**src/rtl/fetch_unit.sv**
```systemverilog
// Instruction-fetch stage: owns the PC, loads the IF/ID register, inserts bubbles.
// Optional statistics counters are enabled with the FETCH_STATS_EN macro.
module fetch_unit #(
    parameter logic [15:0] RESET_PC  = 16'h0000,
    parameter int          BOOT_WAIT = 4,
    parameter logic [15:0] NOP       = 16'h0800
) (
    input  logic        CLK,
    input  logic        RST,
    input  logic [15:0] instruction,
    input  logic        RamSlot,
    input  logic        stall_id,
    input  logic        branch_taken,
    input  logic [15:0] branch_target,
    output logic [15:0] pc,
    output logic [15:0] if_id_inst,
    output logic [15:0] if_id_pc1,
    output logic        if_id_valid,
    output logic        fetch_busy
`ifdef FETCH_STATS_EN
    ,
    output logic [15:0] stat_fetched,
    output logic [15:0] stat_bubbles,
    output logic [15:0] stat_stalls
`endif
);

    typedef enum logic {
        S_BOOT = 1'b0,
        S_RUN  = 1'b1
    } state_t;

    localparam logic [7:0] BOOT_CNT   = BOOT_WAIT[7:0];
    localparam state_t     INIT_STATE = (BOOT_WAIT == 0) ? S_RUN : S_BOOT;

    state_t      r_state;
    logic [7:0]  r_cnt;
    logic [15:0] r_pc;
    logic [15:0] r_inst;
    logic [15:0] r_pc1;
    logic        r_valid;

    state_t      w_state_nxt;
    logic [7:0]  w_cnt_nxt;
    logic [15:0] w_pc_nxt;
    logic [15:0] w_inst_nxt;
    logic [15:0] w_pc1_nxt;
    logic        w_valid_nxt;
    logic [15:0] w_pc_inc;
    logic        w_ev_fetch;
    logic        w_ev_bubble;
    logic        w_ev_stall;

    assign w_pc_inc = r_pc + 16'd1;

    always_ff @(posedge CLK or posedge RST) begin
        if (RST) begin
            r_state <= INIT_STATE;
            r_cnt   <= BOOT_CNT;
            r_pc    <= RESET_PC;
            r_inst  <= NOP;
            r_pc1   <= RESET_PC;
            r_valid <= 1'b0;
        end else begin
            r_state <= w_state_nxt;
            r_cnt   <= w_cnt_nxt;
            r_pc    <= w_pc_nxt;
            r_inst  <= w_inst_nxt;
            r_pc1   <= w_pc1_nxt;
            r_valid <= w_valid_nxt;
        end
    end

    always_comb begin
        w_state_nxt = r_state;
        w_cnt_nxt   = r_cnt;
        w_pc_nxt    = r_pc;
        w_inst_nxt  = r_inst;
        w_pc1_nxt   = r_pc1;
        w_valid_nxt = r_valid;
        w_ev_fetch  = 1'b0;
        w_ev_bubble = 1'b0;
        w_ev_stall  = 1'b0;
        case (r_state)
            S_BOOT: begin
                // Leaving on the count-of-one edge makes BOOT last exactly BOOT_WAIT cycles.
                if (r_cnt != 8'd0) begin
                    w_cnt_nxt = r_cnt - 8'd1;
                end
                if (r_cnt <= 8'd1) begin
                    w_state_nxt = S_RUN;
                end
            end
            S_RUN: begin
                if (branch_taken) begin
                    w_pc_nxt    = branch_target;
                    w_inst_nxt  = NOP;
                    w_pc1_nxt   = branch_target;
                    w_valid_nxt = 1'b0;
                    w_ev_bubble = 1'b1;
                end else if (stall_id) begin
                    w_ev_stall = 1'b1;
                end else if (RamSlot) begin
                    // Bus is busy with data: keep the address and refetch it next cycle.
                    w_inst_nxt  = NOP;
                    w_pc1_nxt   = r_pc;
                    w_valid_nxt = 1'b0;
                    w_ev_bubble = 1'b1;
                end else begin
                    w_pc_nxt    = w_pc_inc;
                    w_inst_nxt  = instruction;
                    w_pc1_nxt   = w_pc_inc;
                    w_valid_nxt = 1'b1;
                    w_ev_fetch  = 1'b1;
                end
            end
            default: begin
                w_state_nxt = S_BOOT;
            end
        endcase
    end

    assign pc          = r_pc;
    assign if_id_inst  = r_inst;
    assign if_id_pc1   = r_pc1;
    assign if_id_valid = r_valid;
    assign fetch_busy  = (r_state == S_BOOT);

`ifdef FETCH_STATS_EN
    logic [15:0] r_stat_fetched;
    logic [15:0] r_stat_bubbles;
    logic [15:0] r_stat_stalls;

    // Counters saturate rather than wrap so long runs never report a small value.
    always_ff @(posedge CLK or posedge RST) begin
        if (RST) begin
            r_stat_fetched <= 16'd0;
            r_stat_bubbles <= 16'd0;
            r_stat_stalls  <= 16'd0;
        end else begin
            if (w_ev_fetch && (r_stat_fetched != 16'hFFFF)) begin
                r_stat_fetched <= r_stat_fetched + 16'd1;
            end
            if (w_ev_bubble && (r_stat_bubbles != 16'hFFFF)) begin
                r_stat_bubbles <= r_stat_bubbles + 16'd1;
            end
            if (w_ev_stall && (r_stat_stalls != 16'hFFFF)) begin
                r_stat_stalls <= r_stat_stalls + 16'd1;
            end
        end
    end

    assign stat_fetched = r_stat_fetched;
    assign stat_bubbles = r_stat_bubbles;
    assign stat_stalls  = r_stat_stalls;
`else
    logic w_unused_ev;
    assign w_unused_ev = w_ev_fetch ^ w_ev_bubble ^ w_ev_stall;
`endif

endmodule

```
**config.mk**
```make
export PLATFORM = ihp-sg13g2
export DESIGN_NAME = fetch_unit
export DESIGN_NICKNAME = d
export VERILOG_FILES = /design/src/rtl/fetch_unit.sv
export SDC_FILE = /design/constraint.sdc
export NUM_CORES = 1
export LEC_CHECK = 0
export ABC_AREA = 1
export BUFFER_PORTS_ARGS = -buffer_cell sg13g2_buf_2
export CORE_MARGIN = 22
export CORE_UTILIZATION = 55
export CTS_BUF_LIST = sg13g2_buf_8
export CTS_CLUSTER_DIAMETER = 60
export DETAILED_ROUTE_END_ITERATION = 7
export PLACE_DENSITY_LB_ADDON = 0.12
export SYNTH_ARGS = -nofsm -noshare
export SYNTH_HDL_FRONTEND = slang
export SYNTH_SLANG_ARGS = --single-unit
```
**constraint.sdc**
```tcl
create_clock -name CLK -period 3.35 [get_ports CLK]
set_input_delay 0 -clock CLK [delete_from_list [all_inputs] [get_ports CLK]]
set_output_delay 0 -clock CLK [all_outputs]
set_load 0.05 [all_outputs]
```
==> results of run 1 <==
## area by class of cell
cell class / instances / area, sq um / share of cell area [%]
repair buffers: 110 / 1040 / 21.3
flip-flops and latches: 42 / 2060 / 42.3
clock buffers: 9 / 212 / 4.37
clock inverters: 6 / 32.7 / 0.672
inverters: 49 / 274 / 5.63
multi-input cells: 138 / 1250 / 25.7
## cell families after synthesis
| kind of cell | synth area share, % |
|---|---|
| flops | 54.2 |
| xor+xnor | 3.44 |
| buf+inv | 12.9 |
| compound gates | 14.3 |
| simple gates | 15.2 |
## state kept, by name, summed over array words and instances, names as in the netlist
signal and flops:
if_id_valid 1, if_id_pc1 16, r_cnt 8, if_id_inst 16, r_state 1
## path summary, 6_finish.rpt
path	startpoint	to	slack (ns)	cells after the start
min in group asynchronous	RST	if_id_inst[6]	0.17	2
worst min register to register	r_cnt[6]	r_cnt[6]	0.28	1
worst max-delay path	if_id_pc1[1]	if_id_pc1[14]	1.71	9
max in group asynchronous	RST	if_id_pc1[4]	2.69	4
worst min-delay path	branch_target[1]	if_id_pc1[1]	0.007	3
worst max register to register	if_id_pc1[1]	if_id_pc1[14]	1.71	9
## power groups by stage
stage / Sequential [mW] / Clock [mW] / Combinational (mW)
after floorplan: 0.788 / 0 / 0.102
after global placement: 0.736 / 0 / 0.217
after detailed placement: 0.737 / 0 / 0.219
after CTS: 0.732 / 0.338 / 0.226
after global routing: 0.735 / 0.352 / 0.238
final: 0.732 / 0.330 / 0.224
## layer usage
layer	vias up	routed length (microns)
Metal1	1016	-
Metal2	815	4670
Metal3	30	3380
Metal4	0	152
Metal5	-	0
## cells in the mapped netlist
cell / count
xnor2_1: 7
nor2_1: 10
nand4_1: 2
a21o_1: 1
nor3_1: 2
buf_1: 18
buf_8: 3
a21oi_1: 18
inv_1: 47
nand2_2: 1
a22oi_1: 7
nand2b_1: 3
o21ai_1: 32
dfrbpq_1: 42
inv_4: 1
nor4_1: 2
buf_4: 1
nand3_1: 3
xor2_1: 2
nor3_2: 3
inv_2: 1
nand2_1: 44
and2_1: 1
## worst max-delay path, delay by kind of cell (launching register included)
family | cells | cell delay, ns
xor+xnor | 1 | 0.15
simple gates | 7 | 1.09
flops | 1 | 0.21
compound gates | 1 | 0.08
==> results.json, run 1 <==
{
  "ys_warn_count": 1,
  "synthCells": 251,
  "required_ns": 3.40,
  "antenna_found_initial": 0,
  "cp-end-kind": "register",
  "cts_setup_buffers": 0,
  "syn_area_sq_um": 3800,
  "pwr-share-seq_pct": 56.9,
  "start_util_pct": 57.9,
  "rows": 21,
  "avgRoutedWirePerCell_microns": 23.2,
  "use_metal2_pct": 18.9,
  "fin_hold_ws_ns": 0.00697,
  "dp_hpwl_microns": 6550,
  "swShare_pct": 23.7,
  "dp_cells": 330,
  "critical_path.slowest_cell": "nand4_1",
  "setup_tns_ns": 0,
  "final.setup.worst_slack_ns": 1.71,
  "crit_arrival_ns": 1.69,
  "drt_iter0_markers": 71,
  "dieWidth_microns": 127,
  "first_pass_iters": 4,
  "grt_overflow_total": 0,
  "drc_errors": 0,
  "final_cell_mix": "buf_2 (86), inv_1 (53), nand2_1 (44)",
  "period_share_pct": 49.0,
  "nWellTaps": 0,
  "synth_cell_types": 23,
  "post_drt_via_cell_ratio": 5.26,
  "cp-start-kind": "register",
  "metal3_usage_pct": 10.4,
  "die-area_sq_um": 16200,
  "skew_ns": 0.00543,
  "num_vias": 1861,
  "rsz0062_at_grt": "false",
  "cts_inserted_buffers": 9,
  "syn-num-nets": 288,
  "grt_busiest_layer": "Metal2",
  "drive_above_1_share_pct": 28.5,
  "htree_levels": 3,
  "clk_pin_slew_ns": 0.03,
  "final_area_sq_um": 4860,
  "leakagePower_nw": 137,
  "hold_viol": 0,
  "core_area_sq_um": 6550,
  "io_buffer_count": 86,
  "peakVddDrop_mv": 2.58,
  "power_mw": 1.29,
  "yosysTopAreaCell": "dfrbpq_1",
  "insertion_delay_ns": 0.17,
  "cts.sinks": 42,
  "min_period_ns": 1.64,
  "path_common_cell": "nor3_2",
  "setup_viol": 0,
  "dpl_cell_area_sq_um": 4470,
  "hold_buffers": 9,
  "grt_pass1_vias": 1881,
  "yosysSeqAreaShare_pct": 54.2,
  "post-place-ws_ns": 1.74,
  "holdCritPathClass": "in2reg",
  "grt_first_pass_wirelength_microns": 12300,
  "area_growth_pct": 28.0,
  "worst_pin_slew_ns": 0.288,
  "cts_root_buffer": "buf_8",
  "ctsLongestPathBuffers": 2,
  "grt_start_max_net_pins": 9,
  "tritoncts": "built",
  "nets": 387,
  "pwr-share-comb_pct": 17.4,
  "cp_slowest_stage_delay_ns": 0.26,
  "final_common_cell": "buf_2",
  "drv_cap": 0,
  "antenna_left": 0,
  "path_cells": "nand2_2, nor3_2, nand4_1, nor3_2, nand4_1, nor3_2, xor2_1, nor2_1, o21ai_1",
  "gp_congestion": 0.531,
  "fin_cells": 354,
  "path_class": "reg2reg",
  "net-switching-power_mw": 0.304,
  "crit_fanout": 4,
  "synth_top_cell_area_share_pct": 54.2,
  "fin_util_pct": 74.2,
  "synth_area_leaders": "dfrbpq_1 (54%), nand2_1 (8.4%), o21ai_1 (7.6%)",
  "p_int_mw": 0.981,
  "pin_count": 87,
  "cts_resized": 0,
  "slew_headroom_pct": 88.5,
  "drt_wl_total_microns": 8210,
  "fillers": 314,
  "clock.fmax_mhz": 609,
  "status": "finished, final reports clean",
  "grt_usage_pct": 7.09,
  "drv_fanout": 0,
  "avgSynthCellArea_sq_um": 15.1,
  "clkPwrFrac_pct": 25.7,
  "num_antenna_cells": 0,
  "grt_use_metal4_pct": 0.148,
  "die_h_microns": 127,
  "drv_slew": 0,
  "power_density_nw_per_um2": 264,
  "ys_ff_latch": 42
}
(Power assumes the default switching activity.)
==> run 2: changes to the inputs <==
- CORE_UTILIZATION: 55 -> 46
- clock period: 3.35 -> 1.4 ns (I/O delays scaled with it)
==> run 2 against run 1 <==
Effect of this change:
- clock power increased by 150%
- core utilization fell by 9.4 points
- cell count grew 5.9%
- non-clock buffer count is 21 higher
- global-route usage is 0.30 points lower
- largest power group unchanged
- critical path type unchanged
- highest routed layer unchanged
==> results.json, run 2 (synthesis results as in run 1) <==
{
  "hold_end": "if_id_pc1[1]",
  "pin_count": 87,
  "area_growth_pct": 34.5,
  "cts_inserted_buffers": 9,
  "post_drt_via_cell_ratio": 4.97,
  "die-area_sq_um": 18200,
  "num_vias": 1864,
  "nWellTaps": 0,
  "dieWidth_microns": 135,
  "regToRegEndpoint": "if_id_pc1[14]",
  "grt_pass1_vias": 1953,
  "htree_levels": 3,
  "clk_pin_slew_ns": 0.03,
  "peakVddDrop_mv": 5.98,
  "cp-start-kind": "register",
  "status": "finished, final reports clean",
  "io_buffer_count": 86,
  "gp_congestion": 0.540,
  "dp_hpwl_microns": 6790,
  "avgRoutedWirePerCell_microns": 23.3,
  "period_share_pct": 95.7,
  "clock.fmax_mhz": 746,
  "ctsLongestPathBuffers": 2,
  "min_period_ns": 1.34,
  "required_ns": 1.44,
  "crit_fanout": 4,
  "grt_usage_pct": 6.79,
  "cts_root_buffer": "buf_8",
  "wl_metal3_microns": 3520,
  "num_antenna_cells": 0,
  "insertion_delay_ns": 0.17,
  "drt_iter0_markers": 83,
  "power_density_nw_per_um2": 611,
  "core_area_sq_um": 7890,
  "path_class": "reg2reg",
  "rows": 23,
  "grt_first_pass_wirelength_microns": 13200,
  "setup_viol": 0,
  "die_h_microns": 135,
  "worst_pin_slew_ns": 0.237,
  "drc_errors": 0,
  "drv_cap": 0,
  "cp-end-kind": "register",
  "grt_start_max_net_pins": 9,
  "antenna_found_initial": 0,
  "rrSetupSlack_ns": 0.06,
  "nets": 408,
  "drive_above_1_share_pct": 30.1,
  "cts.sinks": 42,
  "first_pass_iters": 4,
  "final.setup.worst_slack_ns": 0.0602,
  "final_common_cell": "buf_2",
  "drv_slew": 0,
  "fin_hold_ws_ns": 0.00768,
  "slew_headroom_pct": 90.6,
  "worstHoldStart": "branch_target[1]",
  "wl_metal4_microns": 45,
  "setup_tns_ns": 0,
  "wl_metal2_microns": 5160,
  "final_cell_mix": "buf_2 (89), inv_1 (52), nand2_1 (43)",
  "skew_ns": 0.00231,
  "holdCritPathClass": "in2reg",
  "leakagePower_nw": 207,
  "reg2reg_depth": 10,
  "antenna_left": 0,
  "hold_depth": 3,
  "post-place-ws_ns": -0.00558,
  "hold_viol": 0,
  "r2r_start": "if_id_pc1[2]",
  "grt_overflow_total": 0,
  "tritoncts": "built",
  "start_util_pct": 48.1,
  "drt_wl_total_microns": 8730,
  "rsz0062_at_grt": "true",
  "drv_fanout": 0,
  "crit_arrival_ns": 1.38
}
-- run 2: changes by cell type in the layout (fill, tap and decap cells not counted), sizes merged --
cell	change
buf	+14
dlygate4sd3	+7
-- run 2: how the worst max path moves through the flow --
stage	start	endpoint	cells past startpoint	slack (ns)
finish	if_id_pc1[2]	if_id_pc1[14]	10	0.06
global route	if_id_pc1[2]	if_id_pc1[13]	12	-0.06
CTS	if_id_pc1[0]	if_id_pc1[14]	10	-0.01
detailed placement	if_id_pc1[1]	if_id_pc1[14]	10	-0.006
global placement	if_id_pc1[1]	if_id_pc1[15]	12	0.05
floorplan	if_id_pc1[1]	if_id_pc1[15]	11	-0.14
-- run 2: critical path, cell delays in order, from the launching register on --
cell and delay [ns]:
dfrbpq_2 0.20, inv_4 0.03, nor3_2 0.10, nand4_1 0.14, nor3_2 0.11, nand4_1 0.10, buf_2 0.11, nor3_2 0.12
xor2_1 0.13, nor2_1 0.05, o21ai_1 0.10
-- run 2: layout make-up --
cell class,instances,area [sq um]
inverters,49,276
multi-input cells,138,1270
clock buffers,9,212
repair buffers,131,1260
clock inverters,6,32.7
flip-flops and latches,42,2060
fillers,408,2780
-- run 2: layer usage --
layer | global-route usage, % | vias to the layer above | part of all wire, %
Metal5 | 0 | - | 0
Metal4 | 0 | 0 | 0.52
Metal3 | 9.38 | 10 | 40
Metal1 | - | 1059 | -
Metal2 | 19.1 | 795 | 59
-- run 2: timing repair --
action                     in CTS  in global routing
hold endpoints to repair       16                  0
gates resized for setup         1                  6
cloned                          0                  0
hold buffers                   16                  0
pin swaps                       6                  5
setup endpoints to repair       1                  9
setup buffers                   6                  1
-- run 2: per-stage QoR --
step           total power, mW  cells  area [sq um]  utilization [%]
4_1_cts                   3.14    374          5080             64.4
3_3_place_gp              2.29    337          4530             57.4
2_1_floorplan             2.13    251          3800                -
3_5_place_dp              2.30    337          4530             57.4
5_1_grt                   3.23    375          5110             64.8
6_report                  3.12    375          5110             64.8
-- run 2: power breakdown --
part           internal [mW]  switching, mW
Combinational          0.178          0.383
Sequential              1.71         0.0467
Clock                  0.485          0.324
Total                   2.37          0.753
==> run 3: changes to the inputs <==
- CELL_PAD_IN_SITES_DETAIL_PLACEMENT: default -> 1
- CELL_PAD_IN_SITES_GLOBAL_PLACEMENT: default -> 2
- CORE_UTILIZATION: 46 -> 28
==> run 3 against run 2 <==
Effect of this change:
- hold slack got worse by 0.0021 ns
- sequential cell count stayed put
- clock power grew 1%
- sequential share of layout area down 1.5 points
- cell count up 5.3%
- critical path depth increased by 3
- combinational power rose by 3%
- core utilization is 25 points lower
- clock-buffer cell count unchanged
- die area increased by 42%
- worst setup slack lost 0.038 ns
==> results.json, run 3 (synthesis results as in run 1) <==
{
  "status": "finished, final reports clean",
  "dp_hpwl_microns": 7570,
  "drt_wl_total_microns": 9840,
  "drv_fanout": 0,
  "nets": 428,
  "core_area_sq_um": 13200,
  "cp-end-kind": "register",
  "drc_errors": 0,
  "cts.sinks": 42,
  "worst_pin_slew_ns": 0.241,
  "path_class": "reg2reg",
  "rows": 30,
  "grt_usage_pct": 5.31,
  "seq_area_sq_um": 2060,
  "clock.fmax_mhz": 726,
  "ctsLongestPathBuffers": 2,
  "drv_slew": 0,
  "final_common_cell": "buf_2",
  "insertion_delay_ns": 0.17,
  "antenna_found_initial": 0,
  "grt_first_pass_wirelength_microns": 15000,
  "dieWidth_microns": 160,
  "clk_pin_slew_ns": 0.03,
  "grt_pass1_vias": 2238,
  "crit_arrival_ns": 1.42,
  "skew_ns": 0.00175,
  "period_share_pct": 98.4,
  "first_pass_iters": 6,
  "drt_iter0_markers": 53,
  "hold_viol": 0,
  "regToRegEndpoint": "if_id_pc1[13]",
  "crit_fanout": 3,
  "worstHoldStart": "branch_target[0]",
  "start_util_pct": 28.8,
  "drive_above_1_share_pct": 29.4,
  "fin_util_pct": 40.3,
  "setup_viol": 0,
  "post_drt_via_cell_ratio": 5.05,
  "wl_metal3_microns": 4410,
  "cp-start-kind": "register",
  "final.setup.worst_slack_ns": 0.0222,
  "htree_levels": 3,
  "r2r_start": "if_id_pc1[0]",
  "hold_depth": 3,
  "antenna_left": 0,
  "multi_input_area_sq_um": 1280,
  "gp_congestion": 0.547,
  "drv_cap": 0,
  "setup_tns_ns": 0,
  "wl_metal4_microns": 44,
  "num_antenna_cells": 0,
  "pin_count": 87,
  "nWellTaps": 0,
  "post-place-ws_ns": 0.000153,
  "grt_overflow_total": 0,
  "grt_start_max_net_pins": 9,
  "tritoncts": "built",
  "leakagePower_nw": 485,
  "holdCritPathClass": "in2reg",
  "die-area_sq_um": 25700,
  "rrSetupSlack_ns": 0.02,
  "final_cell_mix": "buf_2 (90), inv_1 (53), nand2_1 (42)",
  "io_buffer_count": 86,
  "slew_headroom_pct": 90.4,
  "reg2reg_depth": 13,
  "power_density_nw_per_um2": 594,
  "cts_inserted_buffers": 9,
  "fillers": 976,
  "hold_end": "if_id_pc1[0]",
  "wl_metal2_microns": 5380,
  "cts_root_buffer": "buf_8",
  "peakVddDrop_mv": 7.58,
  "required_ns": 1.44,
  "min_period_ns": 1.38,
  "num_vias": 1994,
  "avgRoutedWirePerCell_microns": 24.9,
  "area_growth_pct": 39.7,
  "rsz0062_at_grt": "true",
  "die_h_microns": 160
}
[run 3: worst max-delay path by stage]
stage                       startpoint             to  slack [ns]  cells past startpoint
final                     if_id_pc1[0]  if_id_pc1[13]        0.02                     13
after global routing      if_id_pc1[0]  if_id_pc1[15]       -0.08                     13
after CTS                 if_id_pc1[0]  if_id_pc1[14]      -0.004                     10
after detailed placement  if_id_pc1[0]  if_id_pc1[15]      0.0002                     12
after global placement    if_id_pc1[0]  if_id_pc1[15]        0.02                     12
after floorplan           if_id_pc1[1]  if_id_pc1[15]       -0.14                     11
[run 3: area by class of cell]
type / instances / share of cell area (%)
Sequential cell: 42 / 38.9
Timing Repair Buffer: 151 / 27.2
Multi-Input combinational cell: 138 / 24.1
Inverter: 49 / 5.16
Clock buffer: 9 / 4.00
Clock inverter: 6 / 0.616
[run 3: metrics by stage]
| step | instance area (sq um) | total power [mW] | hold WS (ns) | instances |
|---|---|---|---|---|
| 4_1_cts | 5270 | 3.18 | 0.000953 | 395 |
| 3_3_place_gp | 4570 | 2.31 | 0.154 | 343 |
| 2_1_floorplan | 3800 | 2.13 | 0.0815 | 251 |
| 6_report | 5310 | 3.15 | 0.00555 | 395 |
| 5_1_grt | 5310 | 3.27 | 0.0116 | 395 |
| 3_5_place_dp | 4570 | 2.31 | 0.150 | 343 |
[run 3: routing by layer]
| layer | GRT usage (%) | part of all wire [%] | vias up |
|---|---|---|---|
| Metal5 | 0 | 0 | - |
| Metal3 | 8.67 | 45 | 8 |
| Metal4 | 0 | 0.45 | 0 |
| Metal2 | 13.1 | 55 | 888 |
| Metal1 | - | - | 1098 |
[run 3: worst max-delay path, cell delays in order, from the launching register on]
cell and delay [ns]:
dfrbpq_2 0.19, nand2_2 0.06, nor3_2 0.12, nand4_1 0.10
buf_2 0.11, nor3_2 0.08, nand4_1 0.10, buf_2 0.11
buf_2 0.09, inv_1 0.03, a21oi_1 0.05, o21ai_1 0.10
nand2b_1 0.07, o21ai_1 0.04
[run 3: report_power, final]
part           internal [mW]  total [mW]  switching (mW)
sequential              1.71        1.76          0.0479
clock                  0.485       0.820           0.334
combinational          0.188       0.577           0.389
[run 3: timing repair]
| action | CTS | global route |
|---|---|---|
| endpoints found under the hold margin | 20 | 0 |
| hold buffers | 20 | 0 |
| endpoints found under the setup margin | 2 | 11 |
| setup buffers | 17 | 5 |
| cloned | 0 | 0 |
| resized for setup | 1 | 9 |
| pin swaps | 4 | 6 |
